[src/rtl/playback_scheduler.sv]
// Playback sequencer: walks note RAM, loops each note's sample segment and paces ROM reads to the codec.
// Optional PLAYBACK_LOOP_EN: wrap to the first note after the last instead of finishing.
module playback_scheduler #(
   parameter int unsigned NOTE_DEPTH   = 40,
   parameter int unsigned NOTE_W       = 6,
   parameter int unsigned IDX_W        = 6,
   parameter int unsigned ADDR_W       = 15,
   parameter int unsigned ROM_NOTE_LEN = 375,
   parameter int unsigned LOOPNUM      = 461
) (
   input  logic              clk,
   input  logic              reset,
   input  logic              play,
   input  logic              stop,
   input  logic [IDX_W-1:0]  i_note,
   input  logic              comp_we,
   input  logic [IDX_W-1:0]  comp_addr,
   input  logic [NOTE_W-1:0] comp_data,
   output logic              comp_grant,
   output logic [IDX_W-1:0]  ram_addr,
   output logic              ram_we,
   output logic [NOTE_W-1:0] ram_wdata,
   input  logic [NOTE_W-1:0] ram_rdata,
   output logic [ADDR_W-1:0] rom_address,
   input  logic              write_ready,
   output logic              write,
   output logic              busy,
   output logic              done
);

   localparam int unsigned CntW = (LOOPNUM > 1) ? $clog2(LOOPNUM) : 1;

   typedef enum logic [2:0] {StIdle, StFetch, StLoad, StPrime, StPlay} state_e;

   state_e            state_q, state_d;
   logic [IDX_W-1:0]  idx_q, n_q;
   logic [CntW-1:0]   cnt_q;
   logic [ADDR_W-1:0] rom_q, base_q;
   logic              done_q;

   logic [IDX_W-1:0]  n_start;
   logic [ADDR_W-1:0] load_base, end_addr;
   logic              seg_end, loop_end, last_note;

   // Note count is clamped to the RAM depth so a bad count cannot walk past the table
   assign n_start   = (32'(i_note) > NOTE_DEPTH) ? IDX_W'(NOTE_DEPTH) : i_note;
   assign load_base = ADDR_W'(ROM_NOTE_LEN * 32'(ram_rdata));
   assign end_addr  = base_q + ADDR_W'(ROM_NOTE_LEN - 1);
   assign seg_end   = (rom_q == end_addr);
   assign loop_end  = (cnt_q == CntW'(LOOPNUM - 1));
   assign last_note = (idx_q == n_q - IDX_W'(1));

   always_ff @(posedge clk or posedge reset) begin
      if (reset) state_q <= StIdle;
      else       state_q <= state_d;
   end

   always_comb begin
      state_d = state_q;
      unique case (state_q)
         StIdle:  if (play && !stop && i_note != '0) state_d = StFetch;
         StFetch: state_d = stop ? StIdle : StLoad;
         StLoad:  state_d = stop ? StIdle : StPrime;
         StPrime: state_d = stop ? StIdle : StPlay;
         StPlay: begin
            if (stop) begin
               state_d = StIdle;
            end else if (write_ready) begin
               if (!seg_end || !loop_end) begin
                  state_d = StPrime;
               end else if (!last_note) begin
                  state_d = StFetch;
               end else begin
`ifdef PLAYBACK_LOOP_EN
                  state_d = (n_start != '0) ? StFetch : StIdle;
`else
                  state_d = StIdle;
`endif
               end
            end
         end
         default: state_d = StIdle;
      endcase
   end

   always_comb begin
      busy        = (state_q != StIdle);
      write       = (state_q == StPlay) && write_ready && !stop;
      // The RAM port belongs to playback only while fetching
      comp_grant  = comp_we && !reset && (state_q != StFetch);
      ram_we      = comp_grant;
      ram_addr    = (state_q == StFetch) ? idx_q : comp_addr;
      ram_wdata   = comp_data;
      rom_address = rom_q;
      done        = done_q;
   end

   always_ff @(posedge clk or posedge reset) begin
      if (reset) begin
         idx_q  <= '0;
         n_q    <= '0;
         cnt_q  <= '0;
         rom_q  <= '0;
         base_q <= '0;
         done_q <= 1'b0;
      end else begin
         done_q <= 1'b0;
         unique case (state_q)
            StIdle: begin
               if (play && !stop) begin
                  if (i_note != '0) begin
                     n_q   <= n_start;
                     idx_q <= '0;
                  end else begin
                     done_q <= 1'b1;
                  end
               end
            end
            StLoad: begin
               if (!stop) begin
                  base_q <= load_base;
                  rom_q  <= load_base;
                  cnt_q  <= '0;
               end
            end
            StPlay: begin
               if (write) begin
                  if (!seg_end) begin
                     rom_q <= rom_q + ADDR_W'(1);
                  end else if (!loop_end) begin
                     cnt_q <= cnt_q + CntW'(1);
                     rom_q <= base_q;
                  end else if (!last_note) begin
                     idx_q <= idx_q + IDX_W'(1);
                  end else begin
`ifdef PLAYBACK_LOOP_EN
                     idx_q <= '0;
                     n_q   <= n_start;
`else
                     done_q <= 1'b1;
`endif
                  end
               end
            end
            default: ;
         endcase
      end
   end

endmodule

[config.mk]
export PLATFORM = asap7
export DESIGN_NAME = playback_scheduler
export DESIGN_NICKNAME = d
export VERILOG_FILES = /design/src/rtl/playback_scheduler.sv
export SDC_FILE = /design/constraint.sdc
export NUM_CORES = 1
export LEC_CHECK = 0
export BUFFER_PORTS_ARGS = -buffer_cell BUFx2_ASAP7_75t_R
export CORE_MARGIN = 1
export CORE_UTILIZATION = 60
export CORNER = BC
export DETAILED_ROUTE_END_ITERATION = 12
export GPL_TIMING_DRIVEN = 0
export PLACE_DENSITY = 0.82
export SYNTH_ARGS = -nofsm -noshare
export SYNTH_HDL_FRONTEND = slang
export SYNTH_SLANG_ARGS = --single-unit
[constraint.sdc]
# times in ps, capacitances in fF
create_clock -name clk -period 616 [get_ports clk]
set_input_delay 123.2 -clock clk [delete_from_list [all_inputs] [get_ports clk]]
set_output_delay 123.2 -clock clk [all_outputs]
set_load 2 [all_outputs]
[asap7_excerpts/config.mk]
# From asap7/config.mk (excerpt)
# A value set with ?= is a default, which the design's own settings replace.
export DONT_USE_CELLS          = *x1p*_ASAP7* *xp*_ASAP7*
export DONT_USE_CELLS          += SDF* ICG*
export PLACE_DENSITY ?= 0.60
export MIN_ROUTING_LAYER       ?= M2
export MIN_CLK_ROUTING_LAYER   ?= M4
export MAX_ROUTING_LAYER       ?= M7
[asap7_excerpts/tech.lef]
# From asap7/lef/asap7_tech_1x_201209.lef (excerpt)
LAYER M1
  TYPE ROUTING ;
  DIRECTION VERTICAL ;
  PITCH 0.036 ;
  WIDTH 0.018 ;
END M1
LAYER M2
  TYPE ROUTING ;
  DIRECTION HORIZONTAL ;
  WIDTH 0.018 ;
  PITCH 0.045 0.036 ;
END M2
LAYER M3
  TYPE ROUTING ;
  DIRECTION VERTICAL ;
  PITCH 0.036 ;
  WIDTH 0.018 ;
END M3
LAYER M4
  TYPE ROUTING ;
  DIRECTION HORIZONTAL ;
  PITCH 0.048 ;
  WIDTH 0.024 ;
END M4
LAYER M5
  TYPE ROUTING ;
  DIRECTION VERTICAL ;
  PITCH 0.048 ;
  WIDTH 0.024 ;
END M5
LAYER M6
  TYPE ROUTING ;
  DIRECTION HORIZONTAL ;
  PITCH 0.064 ;
  WIDTH 0.032 ;
END M6
LAYER M7
  TYPE ROUTING ;
  DIRECTION VERTICAL ;
  PITCH 0.064 ;
  WIDTH 0.032 ;
  TYPE ROUTING ;
  DIRECTION VERTICAL ;
END M7
# From asap7/lef/asap7sc7p5t_28_R_1x_220121a.lef (excerpt)
SITE asap7sc7p5t
  CLASS CORE ;
  SIZE 0.054 BY 0.270 ;
END asap7sc7p5t
[asap7_excerpts/setRC.tcl]
# From asap7/setRC.tcl (excerpt)
# Resistance in kohm and capacitance in fF, per um of wire. Final timing uses extracted values instead.
set_layer_rc -layer M2 -resistance 4.62311E-02 -capacitance 1.84542E-01
set_layer_rc -layer M3 -resistance 3.63251E-02 -capacitance 1.53955E-01
set_layer_rc -layer M4 -resistance 2.03083E-02 -capacitance 1.89434E-01
set_layer_rc -layer M5 -resistance 1.93005E-02 -capacitance 1.71593E-01
set_layer_rc -layer M6 -resistance 1.18619E-02 -capacitance 1.76146E-01
set_layer_rc -layer M7 -resistance 1.25311E-02 -capacitance 1.47030E-01
set_wire_rc -signal -resistance 3.23151E-02 -capacitance 1.73323E-01
set_wire_rc -clock -resistance 5.13971E-02 -capacitance 1.44549E-01
[asap7_excerpts/cells.lib]
/* An excerpt, not the whole library; the values are those that the flow read. Cells: for some kinds
   of gate, the type with the most total area after synthesis. Some cells of the worst setup path
   after layout are included. Some of that path's arcs have their delay table, with only the index
   points near the path's slews and loads. Where several tables fit an arc's edges, the slowest sets
   its delay; tables that set no delay on this path are left out. The other tables are samples, cut
   to their first index points. All files have the units and conditions of the first. Other cells,
   attributes and tables are omitted. */
/* asap7/lib/NLDM/asap7sc7p5t_AO_RVT_FF_nldm_211120.lib.gz */
library (asap7sc7p5t_AO_RVT_FF_nldm_211120) {
  delay_model : table_lookup;
  capacitive_load_unit (1,ff);
  leakage_power_unit : "1pW";
  time_unit : "1ps";
  voltage_unit : "1V";
  nom_temperature : 0;
  nom_voltage : 0.77;
  operating_conditions (PVT_0P77V_0C) {
    process : 1;
    temperature : 0;
    voltage : 0.77;
  }
  lu_table_template (delay_template_7x7_x1) {
    variable_1 : input_net_transition;
    variable_2 : total_output_net_capacitance;
  }
  cell (AO21x1_ASAP7_75t_R) {
    area : 0.08748;
    leakage_power () {
      value : 82.0151;
    }
    pin (Y) {
      direction : output;
      function : "(A1 * A2) + (B)";
      max_capacitance : 46.08;
      timing () {
        related_pin : "B";
        timing_sense : positive_unate;
        timing_type : combinational;
        when : "(!A1 * A2)";
        cell_fall (delay_template_7x7_x1) {
          index_1 ("10, 20, 40, 80");
          index_2 ("0.72, 1.44, 2.88, 5.76");
          values ( \
            "16.1007, 18.2854, 22.0666, 28.9953", \
            "18.1893, 20.3957, 24.1997, 31.1317", \
            "21.4145, 23.7052, 27.5874, 34.5734", \
            "26.231, 28.6314, 32.6428, 39.769" \
          );
        }
      }
    }
    pin (A1) {
      direction : input;
      capacitance : 0.620008;
      rise_capacitance : 0.620008;
      fall_capacitance : 0.611597;
    }
    pin (A2) {
      direction : input;
      capacitance : 0.634173;
      rise_capacitance : 0.634173;
      fall_capacitance : 0.634001;
    }
    pin (B) {
      direction : input;
      capacitance : 0.634463;
      rise_capacitance : 0.626818;
      fall_capacitance : 0.634463;
    }
  }
}
/* asap7/lib/NLDM/asap7sc7p5t_INVBUF_RVT_FF_nldm_220122.lib.gz */
library (asap7sc7p5t_INVBUF_RVT_FF_nldm_211120) {
  lu_table_template (delay_template_7x7_x1) {
    variable_1 : input_net_transition;
    variable_2 : total_output_net_capacitance;
  }
  cell (BUFx2_ASAP7_75t_R) {
    area : 0.0729;
    pin (Y) {
      direction : output;
      function : "A";
      max_capacitance : 92.16;
      timing () {
        related_pin : "A";
        timing_sense : positive_unate;
        timing_type : combinational;
        cell_fall (delay_template_7x7_x1) {
          index_1 ("5, 10, 20, 40");
          index_2 ("1.44, 2.88, 5.76");
          values ( \
            "13.3951, 15.6055, 19.421", \
            "15.033, 17.2451, 21.0313", \
            "18.1586, 20.3794, 24.1683", \
            "22.9131, 25.2633, 29.1814" \
          );
        }
      }
    }
    pin (A) {
      direction : input;
      capacitance : 0.577042;
      rise_capacitance : 0.577042;
      fall_capacitance : 0.576706;
    }
  }
  cell (INVx1_ASAP7_75t_R) {
    area : 0.04374;
    pin (Y) {
      direction : output;
      function : "!A";
      max_capacitance : 46.08;
      timing () {
        related_pin : "A";
        timing_sense : negative_unate;
        timing_type : combinational;
        cell_rise (delay_template_7x7_x1) {
          index_1 ("5, 10, 20");
          index_2 ("2.88, 5.76, 11.52, 23.04");
          values ( \
            "10.9386, 18.4988, 33.611, 63.8098", \
            "12.5882, 20.1878, 35.2695, 65.3812", \
            "16.0743, 23.6779, 38.7117, 68.7532" \
          );
        }
      }
    }
    pin (A) {
      direction : input;
      capacitance : 0.683716;
      rise_capacitance : 0.683678;
      fall_capacitance : 0.683716;
    }
  }
}
/* asap7/lib/NLDM/asap7sc7p5t_OA_RVT_FF_nldm_211120.lib.gz */
library (asap7sc7p5t_OA_RVT_FF_nldm_211120) {
  lu_table_template (delay_template_7x7_x1) {
    variable_1 : input_net_transition;
    variable_2 : total_output_net_capacitance;
  }
  cell (OA21x2_ASAP7_75t_R) {
    area : 0.10206;
    pin (Y) {
      direction : output;
      function : "(A1 * B) + (A2 * B)";
      max_capacitance : 92.16;
      timing () {
        related_pin : "B";
        timing_sense : positive_unate;
        timing_type : combinational;
        when : "(A1 * !A2)";
        cell_fall (delay_template_7x7_x1) {
          index_1 ("5, 10");
          index_2 ("1.44, 2.88, 5.76");
          values ( \
            "12.4676, 14.6307, 18.3546", \
            "14.1212, 16.2854, 20.017" \
          );
        }
      }
    }
    pin (A1) {
      direction : input;
      capacitance : 0.618357;
      rise_capacitance : 0.61012;
      fall_capacitance : 0.618357;
    }
    pin (A2) {
      direction : input;
      capacitance : 0.64849;
      rise_capacitance : 0.64849;
      fall_capacitance : 0.648421;
    }
    pin (B) {
      direction : input;
      capacitance : 0.636321;
      rise_capacitance : 0.636321;
      fall_capacitance : 0.629252;
    }
  }
}
/* asap7/lib/NLDM/asap7sc7p5t_SIMPLE_RVT_FF_nldm_211120.lib.gz */
library (asap7sc7p5t_SIMPLE_RVT_FF_nldm_250407) {
  lu_table_template (delay_template_7x7) {
    variable_1 : input_net_transition;
    variable_2 : total_output_net_capacitance;
  }
  cell (FAx1_ASAP7_75t_R) {
    area : 0.20412;
    pin (CON) {
      direction : output;
      function : "(!A * !B) + (!A * !CI) + (!B * !CI)";
      max_capacitance : 46.08;
    }
    pin (SN) {
      direction : output;
      function : "(A * B * !CI) + (A * !B * CI) + (!A * B * CI) + (!A * !B * !CI)";
      max_capacitance : 46.08;
      timing () {
        related_pin : "A";
        timing_sense : positive_unate;
        timing_type : combinational;
        when : "(B * !CI)";
        cell_fall (delay_template_7x7) {
          index_1 ("5, 10, 20, 40");
          index_2 ("2.88, 5.76");
          values ( \
            "53.8866, 89.5446", \
            "55.275, 90.941", \
            "57.7367, 93.4378", \
            "62.355, 98.2969" \
          );
        }
      }
    }
    pin (A) {
      direction : input;
      capacitance : 2.04328;
      rise_capacitance : 2.04328;
      fall_capacitance : 2.0414;
    }
    pin (B) {
      direction : input;
      capacitance : 2.24198;
      rise_capacitance : 2.23871;
      fall_capacitance : 2.24198;
    }
    pin (CI) {
      direction : input;
      capacitance : 1.65129;
      rise_capacitance : 1.64904;
      fall_capacitance : 1.65129;
    }
  }
  cell (NAND2x1_ASAP7_75t_R) {
    area : 0.08748;
    cell_leakage_power : 73.0228;
    leakage_power () {
      value : 73.0228;
    }
    pin (Y) {
      direction : output;
      function : "(!A) + (!B)";
      max_capacitance : 46.08;
    }
    pin (A) {
      direction : input;
      capacitance : 1.07898;
      rise_capacitance : 1.07898;
      fall_capacitance : 1.04531;
    }
    pin (B) {
      direction : input;
      capacitance : 1.08055;
      rise_capacitance : 1.07894;
      fall_capacitance : 1.08055;
    }
  }
  cell (NOR2x1_ASAP7_75t_R) {
    area : 0.08748;
    pin (Y) {
      direction : output;
      function : "(!A * !B)";
      max_capacitance : 46.08;
      timing () {
        related_pin : "B";
        timing_sense : negative_unate;
        timing_type : combinational;
        cell_rise (delay_template_7x7) {
          index_1 ("5, 10");
          index_2 ("1.44, 2.88");
          values ( \
            "7.93538, 11.7201", \
            "9.4301, 13.2457" \
          );
        }
      }
    }
    pin (A) {
      direction : input;
      capacitance : 1.08944;
      rise_capacitance : 1.05275;
      fall_capacitance : 1.08944;
    }
    pin (B) {
      direction : input;
      capacitance : 1.10419;
      rise_capacitance : 1.10419;
      fall_capacitance : 1.10223;
    }
  }
  cell (XNOR2x2_ASAP7_75t_R) {
    area : 0.16038;
    cell_leakage_power : 154.365;
    leakage_power () {
      value : 154.365;
    }
    pin (Y) {
      direction : output;
      function : "(A * B) + (!A * !B)";
      max_capacitance : 92.16;
      timing () {
        related_pin : "A";
        timing_sense : negative_unate;
        timing_type : combinational;
        when : "!B";
        cell_fall (delay_template_7x7) {
          index_1 ("10, 20, 40");
          index_2 ("1.44, 2.88");
          values ( \
            "25.8455, 28.4222", \
            "28.2334, 30.7988", \
            "31.4746, 34.0404" \
          );
        }
      }
    }
    pin (A) {
      direction : input;
      capacitance : 1.08224;
      rise_capacitance : 1.07583;
      fall_capacitance : 1.08224;
    }
    pin (B) {
      direction : input;
      capacitance : 1.01434;
      rise_capacitance : 1.01434;
      fall_capacitance : 0.918217;
    }
  }
}
/* asap7/lib/NLDM/asap7sc7p5t_SEQ_RVT_FF_nldm_220123.lib */
library (asap7sc7p5t_SEQ_RVT_FF_nldm_220123) {
  power_lut_template (passive_power_template_7x1) {
    variable_1 : input_transition_time;
  }
  cell (DFFASRHQNx1_ASAP7_75t_R) {
    area : 0.37908;
    leakage_power () {
      value : 190.671;
    }
    pin (QN) {
      direction : output;
      function : "IQN";
      max_capacitance : 46.08;
    }
    pin (CLK) {
      direction : input;
      capacitance : 0.503152;
      rise_capacitance : 0.503152;
      fall_capacitance : 0.502958;
      internal_power () {
        when : "(!D * !RESETN * !SETN * !QN)";
        rise_power (passive_power_template_7x1) {
          index_1 ("5, 10, 20");
          values ( \
            "0.3345, 0.32966, 0.324972" \
          );
        }
      }
    }
    pin (D) {
      direction : input;
      capacitance : 0.623429;
      rise_capacitance : 0.623429;
      fall_capacitance : 0.620511;
    }
    pin (RESETN) {
      direction : input;
      capacitance : 0.802909;
      rise_capacitance : 0.802909;
      fall_capacitance : 0.800303;
    }
    pin (SETN) {
      direction : input;
      capacitance : 1.16446;
      rise_capacitance : 1.16211;
      fall_capacitance : 1.16446;
    }
    ff (IQN,IQNN) {
      clear : "!SETN";
      clocked_on : "CLK";
      next_state : "!D";
      preset : "!RESETN";
    }
  }
}
== The excerpt's cells in the synthesized netlist ==
{| class="wikitable"
|+ Cells by type
! cell type !! number !! area of all instances (µm²)
|-
| DFFASRHQNx1 || 55 || 20.849
|-
| XNOR2x2 || 47 || 7.538
|-
| AO21x1 || 54 || 4.724
|-
| NAND2x1 || 49 || 4.287
|-
| BUFx2 || 45 || 3.280
|-
| INVx1 || 61 || 2.668
|-
| NOR2x1 || 28 || 2.449
|-
| OA21x2 || 23 || 2.347
|-
| FAx1 || 9 || 1.837
|-
| other types (32) || 305 || 34.686
|-
| total || 676 || 84.666
|}

== Slew, load and delay along the final worst setup path ==
Loads are pin plus wire capacitance. Wire resistance can move a delay away from a plain table lookup.

* Path kind: input port to flip-flop
* Arrival at the input port: 123.2 ps

{| class="wikitable"
|+ Arcs
! cell type !! timing arc !! edge in and out !! input wire delay (ps) !! input slew (ps) !! fanout !! load (fF) !! arc delay (ps)
|-
| BUFx2 || A->Y || fall->fall || 0.0 || 0.1 || 2 || 2.95 || 14.0
|-
| BUFx2 || A->Y || fall->fall || 0.1 || 10.8 || 6 || 5.01 || 19.9
|-
| INVx1 || A->Y || fall->rise || 0.4 || 16.6 || 8 || 8.91 || 30.3
|-
| FAx1 || CI->SN || rise->fall || 0.9 || 57.4 || 3 || 3.17 || 72.1
|-
| AO21x1 || B->Y || fall->fall || 0.2 || 67.1 || 1 || 0.67 || 24.5
|-
| OA21x2 || B->Y || fall->fall || 0.0 || 8.0 || 1 || 2.07 || 14.4
|-
| FAx1 || A->SN || fall->fall || 0.1 || 10.3 || 6 || 5.02 || 80.5
|-
| OA211x2 || B->Y || fall->fall || 0.5 || 103.4 || 1 || 0.76 || 52.0
|-
| AO21x1 || B->Y || fall->fall || 0.1 || 12.0 || 2 || 2.22 || 20.7
|-
| MAJx2 || C->Y || fall->fall || 0.3 || 15.5 || 1 || 1.16 || 21.7
|-
| NOR2x1 || B->Y || fall->rise || 0.1 || 8.0 || 2 || 1.84 || 9.8
|-
| XNOR2x2 || A->Y || rise->fall || 0.2 || 14.6 || 2 || 2.61 || 28.8
|-
| AO21x1 || A2->Y || fall->fall || 0.4 || 11.9 || 1 || 1.39 || 17.3
|-
| OAI22x1 || B2->Y || fall->rise || 0.1 || 11.1 || 1 || 0.67 || 10.7
|}

* Data arrival time: 543.4 ps
* Required time: 648.6 ps
* Path slack: 105.3 ps

==> metrics.md <==
| Metric | Value |
|---|---|
| Diodes inserted | `0` |
| Count of synthesis-stage warnings from yosys | `1` |
| Die Footprint | `between 150 and 200 sq um` |
| Via Count | `between 6,000 and 7,000` |
| Fin nets | `~830` |
| Maximum number of pins on one net before global-route repair | `41` |
| Die Wd | `between 10 and 15 um` |
| Utilization after layout | `0.691` |
| Area taken by multi-input logic gates | `57.1 sq um` |
| Worst Hold Path Cells | `1` |
| Area growth from synthesis to layout | `12.1%` |
| Clk_skew | `3.13 ps` |
| RSZ-0062 raised after global routing | `false` |
| Residual DRC | `0` |
| Path depth of the worst reg2reg path | `10` |
| Share of the synthesized area in the top cell type | `0.246` |
| Area inside the core boundary | `137 sq um` |
| Area occupied by registers | `20.8 sq um` |
| Cell area after layout | `94.9 sq um` |
| Top cell type by total area after synthesis | `DFFASRHQNx1` |
| Fill cell count | `~730` |
| Setup Total Neg Slack | `0 ps` |
| Number of global-route vias before repair | `6,168` |
| CTS H-tree depth | `2` |
| Global route total overflow | `0` |
| Worst slew slack as a fraction of its limit | `0.661` |
| Hold buffers post-CTS | `0` |
| Post-CTS Setup Bufs | `0` |
| CTS tree | `built` |
| Post-Syn Area | `84.7 sq um` |
| Height of the die | `13.9 um` |
| Via/cell ratio | `7.63` |
| Clock edge transition at the registers on the reported setup and hold paths | `24 ps` |
| Total power per unit cell area | `11,900 mW/mm^2` |
| Number of endpoints with negative hold slack in the final report | `0` |
| Fraction of final layout cells sized beyond drive strength 1 | `0.375` |
| Maximum buffer depth of the clock tree | `2` |
| Number of max-cap violations | `0` |
| CP Data Required Time | `649 ps` |
| Category of the most critical setup path | `in2reg` |
| Wire length of the first global-routing pass | `about 3.0 mm` |
| CTS-repair resized insts | `0` |
| Clock sink count | `55` |
| Final Wtd Congestion | `0.575` |
| Seq cells post-synth | `55` |
| Worst vdd rail ir drop | `4.37 mV` |
| Initial cell density of the core | `0.617` |
| Data arrival time of the worst path | `543 ps` |
| Worst min path class | `reg2reg` |
| Average routed wire per standard cell | `2.11 um` |
| Row cnt | `43` |
| Top-Level Pins | `62` |
| Transition time of the tightest slew-check pin | `108 ps` |
| Count of routing violations after the opening detailed-route iteration | `176` |
| Antenna-violating nets left | `0` |
| Routed wire length | `1.86 mm` |
| Master cell of the clock root buffer | `BUFx4` |
| Mapped Avg Cell Area | `roughly 0.13 sq um` |
| Post-synthesis cell type count | `approximately 40` |
| Sequential element share of the synthesized area | `0.246` |
| Overall power of the completed layout | `roughly 1100 uW` |
| Dpl cell area | `93.8 sq um` |
| Placed wire-length estimate | `1.46 mm` |
| Max Clock Freq | `1960 MHz` |
| Latest clock arrival within the worst-skew pair | `46 ps` |
| Status | `finished clean` |
| Startpoint Class | `input pin` |
| Total CTS buffers | `5` |
| Number of failing setup endpoints in the final timing report | `0` |
| Iteration count of the initial detailed-routing pass | `4` |
| Tmin final | `511 ps` |
| Synth Instances | `approximately 680` |
| Max Fanout on Critical Path | `8` |
| CP Capture Type | `flip-flop` |
| Final number of max-transition violations | `0` |
| Port Buffers | `54` |
| Global-route usage over all layers | `0.117` |
| Synth area leaders | `DFFASRHQNx1 25%, XNOR2x2 8.9%, AO21x1 5.6%` |
| Final period utilization | `0.829` |
| Reported leakage power | `approximately 0.056 uW` |
## critical path, stage by stage
cell and delay [ps]:
BUFx2 14, BUFx2 20, INVx1 30, FAx1 72, AO21x1 25, OA21x2 14, FAx1 80, OA211x2 52
AO21x1 21, MAJx2 22, NOR2x1 10, XNOR2x2 29, AO21x1 17, OAI22x1 11
## layer usage
layer	global-route usage	wire length (um)
M6	0	0
M2	0.274	627
M5	0.0235	41
M7	0	0
M4	0.0178	224
M3	0.252	964
## logic make-up (layout without fill, tap and decap cells)
group,Yosys count,after routing,synth area share
and+or+nand+nor,242,242,0.267
AOI/OAI and AO/OA,190,190,0.260
buffers and inverters,112,175,0.0792
xor gates and xnor gates,62,62,0.117
DFF,55,55,0.246
adders and majority gates,14,14,0.0294
other,1,55,0.000517
## where the power goes
part	total (uW)	leakage, uW	internal [uW]	switching [uW]
Combinational	793	0.0489	401	392
Sequential	258	0.00621	196	61.5
Clock	78.7	0.000708	30.1	48.5
## cell type report
type,instances,share of cell area
clock buffer,6,0.00722
tap,86,0.0264
inverter,61,0.0283
multi-input combinational,508,0.601
buffer,51,0.0425
tie,55,0.0253
clock inverter,2,0.00445
timing repair buffer,55,0.0449
sequential,55,0.220
## registers in the layout (all words and copies together), names as in the netlist
| signal | flops |
|---|---|
| base_q | 15 |
| cnt_q | 9 |
| done | 1 |
| idx_q | 6 |
| n_q | 6 |
| rom_address | 15 |
| state_q | 3 |
## worst paths after layout
kind	from	end	slack, ps
setup / recovery	ram_rdata[2]	rom_address[10]$_DFFE_PP0P_	105
hold / removal	cnt_q[2]$_DFFE_PP0P_	cnt_q[2]$_DFFE_PP0P_	43
setup reg to reg	base_q[3]$_DFFE_PP0P_	rom_address[5]$_DFFE_PP0P_	272
hold reg to reg	cnt_q[2]$_DFFE_PP0P_	cnt_q[2]$_DFFE_PP0P_	43
max in group asynchronous	reset	cnt_q[6]$_DFFE_PP0P_	476
min in group asynchronous	reset	rom_address[7]$_DFFE_PP0P_	85
## synthesized netlist by cell type
| cell type | instances |
|---|---|
| AND3x1 | 39 |
| TIEHIx1 | 1 |
| AOI211x1 | 3 |
| BUFx3 | 1 |
| BUFx6f | 3 |
| XOR2x2 | 15 |
| AO22x1 | 2 |
| AOI22x1 | 3 |
| AO32x1 | 4 |
| NOR2x1 | 28 |
| OA33x2 | 2 |
| AND5x1 | 8 |
| OR2x2 | 18 |
| AND2x2 | 31 |
| NAND3x1 | 7 |
| MAJx2 | 5 |
| AO211x2 | 2 |
| NAND2x1 | 49 |
| BUFx4f | 2 |
| OA22x2 | 2 |
| AO21x2 | 1 |
| OR5x2 | 1 |
| OA21x2 | 23 |
| OR3x1 | 27 |
| AND4x2 | 1 |
| AO21x1 | 54 |
| DFFASRHQNx1 | 55 |
| INVx1 | 61 |
| OR4x1 | 9 |
| AOI21x1 | 16 |
| OAI21x1 | 25 |
| OA211x2 | 29 |
| BUFx2 | 45 |
| AND4x1 | 12 |
| OR5x1 | 12 |
| OAI22x1 | 11 |
| OA31x2 | 2 |
| AO31x2 | 3 |
| AO221x1 | 8 |
| XNOR2x2 | 47 |
| FAx1 | 9 |
## through the flow
| step | worst slack (ps) | instances | hold WS [ps] |
|---|---|---|---|
| 2_1_floorplan | 110 | 730 | 40.5 |
| 3_3_place_gp | 62.3 | 870 | 42.3 |
| 3_5_place_dp | 55.8 | 871 | 42.8 |
| 4_1_cts | 105 | 879 | 43.2 |
| 5_1_grt | 86.2 | 879 | 44.4 |
| 6_report | 105 | 879 | 43.1 |
## placed cells by master (no fill, tap or decap), types with 3 or more instances in the layout
cell type / n
BUFx2: 99
INVx1: 60
DFFASRHQNx1: 55
TIEHIx1: 55
AO21x1: 54
NAND2x1: 49
XNOR2x2: 47
AND3x1: 39
AND2x2: 31
OA211x2: 29
NOR2x1: 28
OR3x1: 27
OAI21x1: 25
OA21x2: 23
OR2x2: 18
AOI21x1: 16
XOR2x2: 15
OR5x1: 12
AND4x1: 12
OAI22x1: 11
OR4x1: 9
FAx1: 9
AND5x1: 8
AO221x1: 8
NAND3x1: 7
MAJx2: 5
BUFx4: 5
AO32x1: 4
BUFx6f: 3
AOI22x1: 3
AOI211x1: 3
AO31x2: 3
Note: power is estimated with default switching activity, not from simulation.
